File: src/rtl/lock_reset_seq_if.sv
// lock_reset_seq_if: groups the lock inputs and the sequenced reset/status
// outputs of lock_reset_seq. The master modport is the sequencer side and the
// slave modport is the side that supplies locks and consumes the resets.
interface lock_reset_seq_if #(
  parameter int NUM_LOCK = 2,
  parameter int NUM_OUT  = 2,
  parameter int CNT_W    = 8
);
  logic [NUM_LOCK-1:0] lock;
  logic [NUM_OUT-1:0]  n_rst_out;
  logic                ready;
  logic [CNT_W-1:0]    loss_cnt;
  logic                pll_rst;

  modport master (input lock, output n_rst_out, ready, loss_cnt, pll_rst);
  modport slave  (output lock, input n_rst_out, ready, loss_cnt, pll_rst);
endinterface

File: src/rtl/lock_reset_seq.sv
// lock_reset_seq: PLL-lock qualifier and staged reset sequencer.
// Synchronises and debounces NUM_LOCK raw lock flags, then releases NUM_OUT
// active-low resets in ascending order, STAGGER_CYCLES apart. Any lock loss
// drops every reset on the next edge and bumps a saturating loss counter.
// Optional macro LOCK_TIMEOUT_EN: a lock-acquire timeout that pulses pll_rst.
module lock_reset_seq #(
  parameter int NUM_LOCK       = 2,
  parameter int NUM_OUT        = 2,
  parameter int SYNC_STAGES    = 2,
  parameter int FILTER_CYCLES  = 1024,
  parameter int STAGGER_CYCLES = 16,
  parameter int CNT_W          = 8,
  parameter int TIMEOUT_CYCLES = 1000000,
  parameter int PLL_RST_CYCLES = 64
) (
  input  logic             clk,
  input  logic             n_rst,
  lock_reset_seq_if.master bus
);

  localparam int FW = $clog2(FILTER_CYCLES + 1);
  localparam int SW = $clog2(STAGGER_CYCLES + 1);
  localparam int IW = (NUM_OUT > 1) ? $clog2(NUM_OUT) : 1;

  localparam logic [FW-1:0] FILT_LAST = FW'(FILTER_CYCLES - 1);
  localparam logic [SW-1:0] STAG_LAST = SW'(STAGGER_CYCLES - 1);
  localparam logic [IW-1:0] IDX_LAST  = IW'(NUM_OUT - 1);

  // Reject illegal parameter combinations at elaboration.
  if (NUM_LOCK < 1 || NUM_OUT < 1 || SYNC_STAGES < 2 || FILTER_CYCLES < 1 ||
      STAGGER_CYCLES < 1 || CNT_W < 1 || TIMEOUT_CYCLES < 1 || PLL_RST_CYCLES < 1) begin : g_param_check
    $error("lock_reset_seq: illegal parameter value");
  end

`ifdef LOCK_TIMEOUT_EN
  localparam int TW = $clog2(TIMEOUT_CYCLES + 1);
  localparam int PW = $clog2(PLL_RST_CYCLES + 1);
  localparam logic [TW-1:0] TO_LAST   = TW'(TIMEOUT_CYCLES - 1);
  localparam logic [PW-1:0] PRST_LAST = PW'(PLL_RST_CYCLES - 1);

  typedef enum logic [2:0] {WAIT_LOCK, FILTER, RELEASE, RUN, PLL_RESET} state_t;
`else
  typedef enum logic [1:0] {WAIT_LOCK, FILTER, RELEASE, RUN} state_t;
`endif

  state_t              r_state, w_state_next;
  logic                r_lk;
  logic [NUM_LOCK-1:0] w_sync;
  logic [FW-1:0]       r_filt, w_filt_next;
  logic [SW-1:0]       r_stag, w_stag_next;
  logic [IW-1:0]       r_idx, w_idx_next;
  logic [NUM_OUT-1:0]  r_out, w_out_next;
  logic                r_ready, w_ready_next;
  logic [CNT_W-1:0]    r_loss, w_loss_next;
`ifdef LOCK_TIMEOUT_EN
  logic [TW-1:0]       r_timer, w_timer_next;
  logic [PW-1:0]       r_pcnt, w_pcnt_next;
  logic                r_pll, w_pll_next;
`endif

  // Per-lock flop chain bringing each asynchronous lock flag into clk.
  for (genvar gi = 0; gi < NUM_LOCK; gi++) begin : g_sync
    logic [SYNC_STAGES-1:0] r_sync;
    always_ff @(posedge clk or negedge n_rst) begin
      if (!n_rst) r_sync <= '0;
      else        r_sync <= {r_sync[SYNC_STAGES-2:0], bus.lock[gi]};
    end
    assign w_sync[gi] = r_sync[SYNC_STAGES-1];
  end

  // Registered AND of synchronised locks; keeps lock fully off any output path.
  always_ff @(posedge clk or negedge n_rst) begin
    if (!n_rst) r_lk <= 1'b0;
    else        r_lk <= &w_sync;
  end

  // Next-state and registered-output logic; a loss takes priority over release.
  always_comb begin
    w_state_next = r_state;
    w_filt_next  = r_filt;
    w_stag_next  = r_stag;
    w_idx_next   = r_idx;
    w_out_next   = r_out;
    w_ready_next = r_ready;
    w_loss_next  = r_loss;
`ifdef LOCK_TIMEOUT_EN
    w_timer_next = r_timer;
    w_pcnt_next  = r_pcnt;
    w_pll_next   = r_pll;
`endif
    case (r_state)
      WAIT_LOCK: begin
        if (r_lk) begin
          w_state_next = FILTER;
          w_filt_next  = '0;
        end
      end
      FILTER: begin
        if (!r_lk) begin
          w_state_next = WAIT_LOCK;
          w_filt_next  = '0;
        end else if (r_filt == FILT_LAST) begin
          w_state_next = RELEASE;
          w_filt_next  = '0;
          w_idx_next   = '0;
          w_stag_next  = '0;
          w_out_next   = NUM_OUT'(1);
        end else begin
          w_filt_next = r_filt + FW'(1);
        end
      end
      RELEASE, RUN: begin
        if (!r_lk) begin
          w_state_next = WAIT_LOCK;
          w_out_next   = '0;
          w_ready_next = 1'b0;
          w_stag_next  = '0;
          w_idx_next   = '0;
          if (r_loss != {CNT_W{1'b1}}) w_loss_next = r_loss + CNT_W'(1);
        end else if (r_state == RELEASE) begin
          if (r_stag == STAG_LAST) begin
            w_stag_next = '0;
            if (r_idx == IDX_LAST) begin
              w_state_next = RUN;
              w_ready_next = 1'b1;
            end else begin
              // Bits fill from bit 0 upward, so a shift-in of 1 releases the next one.
              w_idx_next = r_idx + IW'(1);
              w_out_next = (r_out << 1) | NUM_OUT'(1);
            end
          end else begin
            w_stag_next = r_stag + SW'(1);
          end
        end
      end
`ifdef LOCK_TIMEOUT_EN
      PLL_RESET: begin
        if (r_pcnt == PRST_LAST) begin
          w_state_next = WAIT_LOCK;
          w_pll_next   = 1'b0;
          w_pcnt_next  = '0;
          w_timer_next = '0;
        end else begin
          w_pcnt_next = r_pcnt + PW'(1);
        end
      end
`endif
      default: w_state_next = WAIT_LOCK;
    endcase
`ifdef LOCK_TIMEOUT_EN
    // Acquire timer: runs only while hunting for lock; expiry overrides a release.
    if (r_state == WAIT_LOCK || r_state == FILTER) begin
      if (r_timer == TO_LAST) begin
        w_state_next = PLL_RESET;
        w_pll_next   = 1'b1;
        w_pcnt_next  = '0;
        w_timer_next = '0;
        w_filt_next  = '0;
        w_out_next   = '0;
        w_idx_next   = '0;
        w_stag_next  = '0;
      end else if (w_state_next == RELEASE) begin
        w_timer_next = '0;
      end else begin
        w_timer_next = r_timer + TW'(1);
      end
    end
`endif
  end

  // State, counters and output registers.
  always_ff @(posedge clk or negedge n_rst) begin
    if (!n_rst) begin
      r_state <= WAIT_LOCK;
      r_filt  <= '0;
      r_stag  <= '0;
      r_idx   <= '0;
      r_out   <= '0;
      r_ready <= 1'b0;
      r_loss  <= '0;
`ifdef LOCK_TIMEOUT_EN
      r_timer <= '0;
      r_pcnt  <= '0;
      r_pll   <= 1'b0;
`endif
    end else begin
      r_state <= w_state_next;
      r_filt  <= w_filt_next;
      r_stag  <= w_stag_next;
      r_idx   <= w_idx_next;
      r_out   <= w_out_next;
      r_ready <= w_ready_next;
      r_loss  <= w_loss_next;
`ifdef LOCK_TIMEOUT_EN
      r_timer <= w_timer_next;
      r_pcnt  <= w_pcnt_next;
      r_pll   <= w_pll_next;
`endif
    end
  end

  assign bus.n_rst_out = r_out;
  assign bus.ready     = r_ready;
  assign bus.loss_cnt  = r_loss;
`ifdef LOCK_TIMEOUT_EN
  assign bus.pll_rst   = r_pll;
`else
  assign bus.pll_rst   = 1'b0;
`endif

endmodule
File: src/flat_wrapper.sv
// flat-port wrapper written by rule: the top's interface ports become plain ports
module lock_reset_seq_flat 
#(
  parameter int NUM_LOCK       = 2,
  parameter int NUM_OUT        = 2,
  parameter int SYNC_STAGES    = 2,
  parameter int FILTER_CYCLES  = 1024,
  parameter int STAGGER_CYCLES = 16,
  parameter int CNT_W          = 8,
  parameter int TIMEOUT_CYCLES = 1000000,
  parameter int PLL_RST_CYCLES = 64
)
  (clk, n_rst, bus_lock, bus_n_rst_out, bus_ready, bus_loss_cnt, bus_pll_rst);
  lock_reset_seq_if #(.NUM_LOCK(NUM_LOCK), .NUM_OUT(NUM_OUT), .CNT_W(CNT_W)) bus_i ();
  input  logic clk;
  input  logic n_rst;
  input wire logic [$bits(bus_i.lock)-1:0] bus_lock;
  output wire logic [$bits(bus_i.n_rst_out)-1:0] bus_n_rst_out;
  output wire logic [$bits(bus_i.ready)-1:0] bus_ready;
  output wire logic [$bits(bus_i.loss_cnt)-1:0] bus_loss_cnt;
  output wire logic [$bits(bus_i.pll_rst)-1:0] bus_pll_rst;
  assign bus_i.lock = bus_lock;
  assign bus_n_rst_out = bus_i.n_rst_out;
  assign bus_ready = bus_i.ready;
  assign bus_loss_cnt = bus_i.loss_cnt;
  assign bus_pll_rst = bus_i.pll_rst;
  lock_reset_seq #(.NUM_LOCK(NUM_LOCK), .NUM_OUT(NUM_OUT), .SYNC_STAGES(SYNC_STAGES), .FILTER_CYCLES(FILTER_CYCLES), .STAGGER_CYCLES(STAGGER_CYCLES), .CNT_W(CNT_W), .TIMEOUT_CYCLES(TIMEOUT_CYCLES), .PLL_RST_CYCLES(PLL_RST_CYCLES)) u_core (.clk(clk), .n_rst(n_rst), .bus(bus_i));
endmodule
File: config.mk
export PLATFORM = ihp-sg13g2
export DESIGN_NAME = lock_reset_seq_flat
export DESIGN_NICKNAME = d
export VERILOG_FILES = /design/src/rtl/lock_reset_seq_if.sv /design/src/rtl/lock_reset_seq.sv /design/src/flat_wrapper.sv
export SDC_FILE = /design/constraint.sdc
export NUM_CORES = 1
export LEC_CHECK = 0
export ABC_AREA = 0
export BUFFER_PORTS_ARGS = -buffer_cell sg13g2_buf_2
export CAP_MARGIN = 20
export CORE_MARGIN = 20
export CORE_UTILIZATION = 60
export DETAILED_ROUTE_END_ITERATION = 8
export PLACE_DENSITY = 0.84
export RECOVER_POWER = 50
export SYNTH_ARGS = -nofsm -noshare
export SYNTH_HDL_FRONTEND = slang
export SYNTH_SLANG_ARGS = --single-unit
File: constraint.sdc
create_clock -name clk -period 2.22 [get_ports clk]
set_input_delay 0.444 -clock clk [delete_from_list [all_inputs] [get_ports clk]]
set_output_delay 0.444 -clock clk [all_outputs]
set_load 0.02 [all_outputs]
---- Yosys cells after proc, flatten, opt, wreduce, memory -nomap -nowiden ----
Index checks and enable logic that the tools add are counted.
cells by class
  reductions and logical operators ........ 12
  bitwise gates (word level) .............. 1
  eq/ne operators ......................... 17
  add/sub/neg operators ................... 4
  mux-type cells .......................... 36
operators by type and width
  operator                                               count
  two-way mux 11 bit                                     3
  two-way mux 2 bit                                      13
  two-way mux 5 bit                                      5
  case mux 11 bit (2 select lines)                       1
  inequality test 3 bit, second input constant           5
  adder 11 x 1 -> 11 bit, second input constant          1
  == test 11 x 10 -> 1 bit, second input constant        1
  two-way mux 1 bit                                      10
  case mux 5 bit (2 select lines)                        1
  AND reduction 5 bit                                    2
  adder 8 x 1 -> 8 bit, second input constant            1
  inequality test 8 bit, second input constant           1
  AND reduction 4 bit                                    2
  inequality test 2 x 1 -> 1 bit, second input constant  3
  inequality test 2 bit, second input constant           3
  case mux 2 bit (3 select lines)                        1
  AND reduction 6 bit                                    1
  adder 5 x 1 -> 5 bit, second input constant            1
  == test 5 x 4 -> 1 bit, second input constant          1
  == test 2 bit, second input constant                   2
  case mux 2 bit (2 select lines)                        1
  AND reduction 2 bit                                    2
  nonzero test 2 bit                                     2
  AND reduction 3 bit                                    1
  other kinds (6)                                        6
storage, ports and cells
  register bits after elaboration ......... 35
  input bits .............................. 4
  output and inout port bits .............. 12

---- Logic depth before layout (Yosys ltp) ----
  depth in word-level cells ............... 6
  mapped depth ............................ 6
  depth with buffers taken out ............ 4

---- Worst setup path after synthesis ----
Ideal clock, no wire load.
  path type ............................... register to register
  start point ............................. register u_core.r_filt[2]
  end point ............................... register u_core.r_idx
  cell stages (with the launch flop) ...... 5
  data required time ...................... 2.091 ns
  period minus slack after synthesis ...... 1.034 ns
  path buffers ............................ 0
  arrival time ............................ 0.905 ns
  path slack .............................. 1.186 ns
  path through ............................ dfrbpq_1 -> and4_2 -> nand4_1 -> nor4_2 -> nor3_1
on the way
  word-level cells in the longest chain between the ends .. 3
RTL lines
  item                                             line                   source
  start, declared                                  lock_reset_seq.sv:49   logic [FW-1:0] r_filt, w_filt_next;
  start signal, assigned                           lock_reset_seq.sv:188  r_filt <= w_filt_next;
  == test 11 x 10 -> 1 bit                         lock_reset_seq.sv:102  end else if (r_filt == FILT_LAST) begin
  inequality test 2 x 1 -> 1 bit (no source line)  -
  AND reduction 5 bit (no source line)             -
  end signal, assigned                             lock_reset_seq.sv:190  r_idx <= w_idx_next;
  end, declared                                    lock_reset_seq.sv:51   logic [IW-1:0] r_idx, w_idx_next;
Every way passes these cells.
A chain may end at the register's enable or synchronous reset.

---- Worst setup path after layout ----
  start point ............................. register u_core.r_state[1]
  end point ............................... register u_core.r_loss[3] (netlist: u_core.bus.loss_cnt[3])
on the way
  word-level cells in the longest chain between the ends .. 3
  elaborated cells on any way between the ends .. 4
  those cells by class .................... 2 x eq/ne; 2 x reduce/logical
RTL lines
  item                                    line                   source
  start, declared                         lock_reset_seq.sv:46   state_t r_state, w_state_next;
  start signal, assigned                  lock_reset_seq.sv:187  r_state <= w_state_next;
  == test 2 bit                           lock_reset_seq.sv:91   case (r_state)
  OR reduction 2 bit *                    lock_reset_seq.sv:91
  AND reduction 3 bit (no source line) *  -
  end signal, assigned                    lock_reset_seq.sv:193  r_loss <= w_loss_next;
  end, declared                           lock_reset_seq.sv:54   logic [CNT_W-1:0] r_loss, w_loss_next;
Mark *: on every way between the ends. The rest lies on a longest branch, timed or not.

==> flow_summary.ini <==
[layout]
diodes = 0
final_nets = 219
utilization = 0.704
layout-drive-gt1-share = 0.119
num-fill-cells = 206
final_common_cell = dfrbpq_1
stdcell_count = 218
area_growth_pct = 10.1
postLayoutCellArea_mm2 = 0.00345
final_cell_mix = 35 x dfrbpq_1, 22 x a21oi_1, 18 x nand2_1

[clock_network]
ctsHoldBuffers = 0
cts_buffer_depth = 2
cts_inserted_buffers = 9
htree_levels = 3
root_buffer = buf_4
tritoncts = built
postCtsSetupBuffers = 0
ctsResizeCount = 0
clk_latency_ps = 220
cts_num_sinks = 35
clkSlewWorstSetupHoldPaths_ps = 40

[sta]
tns_ps = 0
fin_worst_skew_ps = 4.58
rsz0062_at_grt = false
final.period_utilization = 0.601
setup_slack_ps = 885
holdWs_ps = 196
worstMarginPinSlew_ps = 313
timing.fmax_ghz = 0.749
finalHoldViolCount = 0
fin_crit_ps = 1340
maxSlewViolCount = 0
maxSlewHeadroom = 0.875
setup_violations = 0
drv_fanout = 0

[detailed_routing]
wl_metal4_um = 322
drc = 0
wirelength_mm = 5.06
dr_wl_metal3_mm = 2.14
post_drt_wl_per_cell_um = 23.2
vias_per_cell = 6.83
drtIter0Drc = 150
wl_metal2_mm = 2.58
vias = 1490
firstDrtPassIters = 4
ant_nets = 0

[grt]
grt_max_degree = 9
grt.overflow.total = 0
track_usage = 0.0596
grt_pass1_wl_mm = 8.22
antenna_found_initial = 0
grt_pass1_vias = 1404

[hold_path]
worstHoldPathCells = 0
min_from = u_core.g_sync[1].r_sync[0]
hold_class = flip-flop to flip-flop
hold_end = u_core.g_sync[1].r_sync[1]

[worst_setup_path]
cp-end-kind = flip-flop
arrival_ps = 1440
ff2ff_setup_slack_ps = 880
crit_chain = buf_1, buf_1, nand2b_1, a21oi_1, nand4_1, xnor2_1
rr_startpoint = u_core.r_state[1]
critical_path.startpoint_type = flip-flop
path_buf_inv = 2
cp_max_fo = 8
r2r-end = u_core.bus.loss_cnt[3]
rr_worst_depth = 6
critPathKind = flip-flop to flip-flop
crit_family = buffers and inverters
crit_required_ps = 2320
slowest_delay_ps = 240
slowest_stage = dfrbpq_1
cp_common_cell = buf_1

[logic_synthesis]
synth_cells = 185
syn_area_mm2 = 0.00314
yosysWarningCount = 1
synth_nets = 189
ys_seq_elements = 35
syn_area_per_cell_um2 = 16.9
ys_seq_area_frac = 0.547
synth.distinct_cells = 30

[pwr]
p_sw_mw = 0.171
power_leakage_nw = 112
p_int_mw = 1.02
max-vdd-ir-drop_mv = 1.81
power_frac_comb = 0.021
switching_share = 0.144
total_power_mw = 1.19
power_frac_clock = 0.256
p_seq_frac = 0.724
power.density_mw_per_mm2 = 344

[placed_design]
port_buffers = 14
globalplace.congestion = 0.481
place_area_mm2 = 0.00329
dp.cells = 204
post-place-ws_ps = 901
dp_hpwl_mm = 3.77

[floorplanning]
io_pins = 16
std_cell_rows = 18
dieArea_mm2 = 0.0126
n_tap_cell = 0
initial_core_util = 0.640
die_w_um = 112
fp.coreArea_mm2 = 0.00490
die_h_um = 112

[job]
maxCapViolations = 0

[outcome]
status = completed
worst max-delay path by stage:
stage / start / to / slack, ps / cells after the start
global placement: u_core.r_state[1] / u_core.bus.loss_cnt[3] / 970 / 6
CTS: u_core.r_state[1] / u_core.bus.loss_cnt[3] / 890 / 6
floorplan: u_core.r_filt[2] / u_core.r_idx / 1190 / 4
finish: u_core.r_state[1] / u_core.bus.loss_cnt[3] / 880 / 6
global route: u_core.r_state[1] / u_core.bus.loss_cnt[3] / 780 / 6
detailed placement: u_core.r_state[1] / u_core.bus.loss_cnt[3] / 900 / 6
cell type report:
class                      count  area (µm²)  area share
inverter                       8        45.4      0.0131
tie                            1        7.26     0.00210
sequential                    35        1710       0.497
timing repair buffer          27         220      0.0636
multi-input combinational    133        1310       0.379
clock inverter                 5        27.2     0.00789
clock buffer                   9         131      0.0379
routing by layer:
metal / GRT usage / vias to the layer above / share of wire
Metal1: - / 749 / -
Metal2: 0.157 / 676 / 0.51
Metal3: 0.0894 / 62 / 0.42
Metal4: 0.00117 / 3 / 0.064
Metal5: 0 / - / 0.0047
logic make-up (layout without fill, tap and decap cells):
kind of cell | Yosys count | in the layout | share of synthesized area
buffers and inverters | 16 | 49 | 0.0341
AND/OR/NAND/NOR | 82 | 82 | 0.247
flip-flops | 35 | 35 | 0.547
multiplexers | 3 | 3 | 0.0174
XOR/XNOR | 4 | 4 | 0.0185
other | 1 | 1 | 0.00231
AO/OA/AOI/OAI | 44 | 44 | 0.134
synth_stat cells:
library cell | count | area (µm²)
nor2b_1 | 2 | 18.1
nand3b_1 | 1 | 12.7
and2_2 | 1 | 10.9
nand3_1 | 9 | 81.6
tielo | 1 | 7.26
and4_2 | 1 | 16.3
nor4_2 | 1 | 21.8
a21o_1 | 5 | 63.5
nand2b_1 | 4 | 36.3
buf_1 | 6 | 43.5
or3_1 | 1 | 12.7
mux2_1 | 3 | 54.4
and4_1 | 3 | 43.5
and2_1 | 6 | 54.4
dfrbpq_1 | 35 | 1710
or2_1 | 1 | 9.07
xor2_1 | 1 | 14.5
buf_2 | 2 | 18.1
nand4_1 | 5 | 54.4
xnor2_1 | 3 | 43.5
a21oi_1 | 22 | 200
and3_1 | 2 | 25.4
nor2_1 | 6 | 43.5
a22oi_1 | 1 | 10.8
inv_1 | 7 | 38.1
nor3_1 | 14 | 127
nor4_1 | 7 | 76.2
inv_2 | 1 | 7.26
nand2_1 | 18 | 131
o21ai_1 | 16 | 145
flip-flops by register name, summed over array words and instances (netlist names):
name / count
u_core.bus.loss_cnt: 8
u_core.r_filt: 11
u_core.bus.ready: 1
u_core.r_lk: 1
u_core.r_stag: 5
u_core.bus.n_rst_out: 2
u_core.r_state: 2
u_core.g_sync.r_sync: 4
u_core.r_idx: 1
power by group through the flow:
stage | combinational [mW] | sequential [mW] | clock, mW
CTS | 0.0250 | 0.859 | 0.310
global placement | 0.0242 | 0.869 | 0
global route | 0.0278 | 0.859 | 0.338
detailed placement | 0.0250 | 0.869 | 0
finish | 0.0247 | 0.860 | 0.304
floorplan | 0.0124 | 0.868 | 0
No activity file was read; power rests on OpenSTA's default activity.
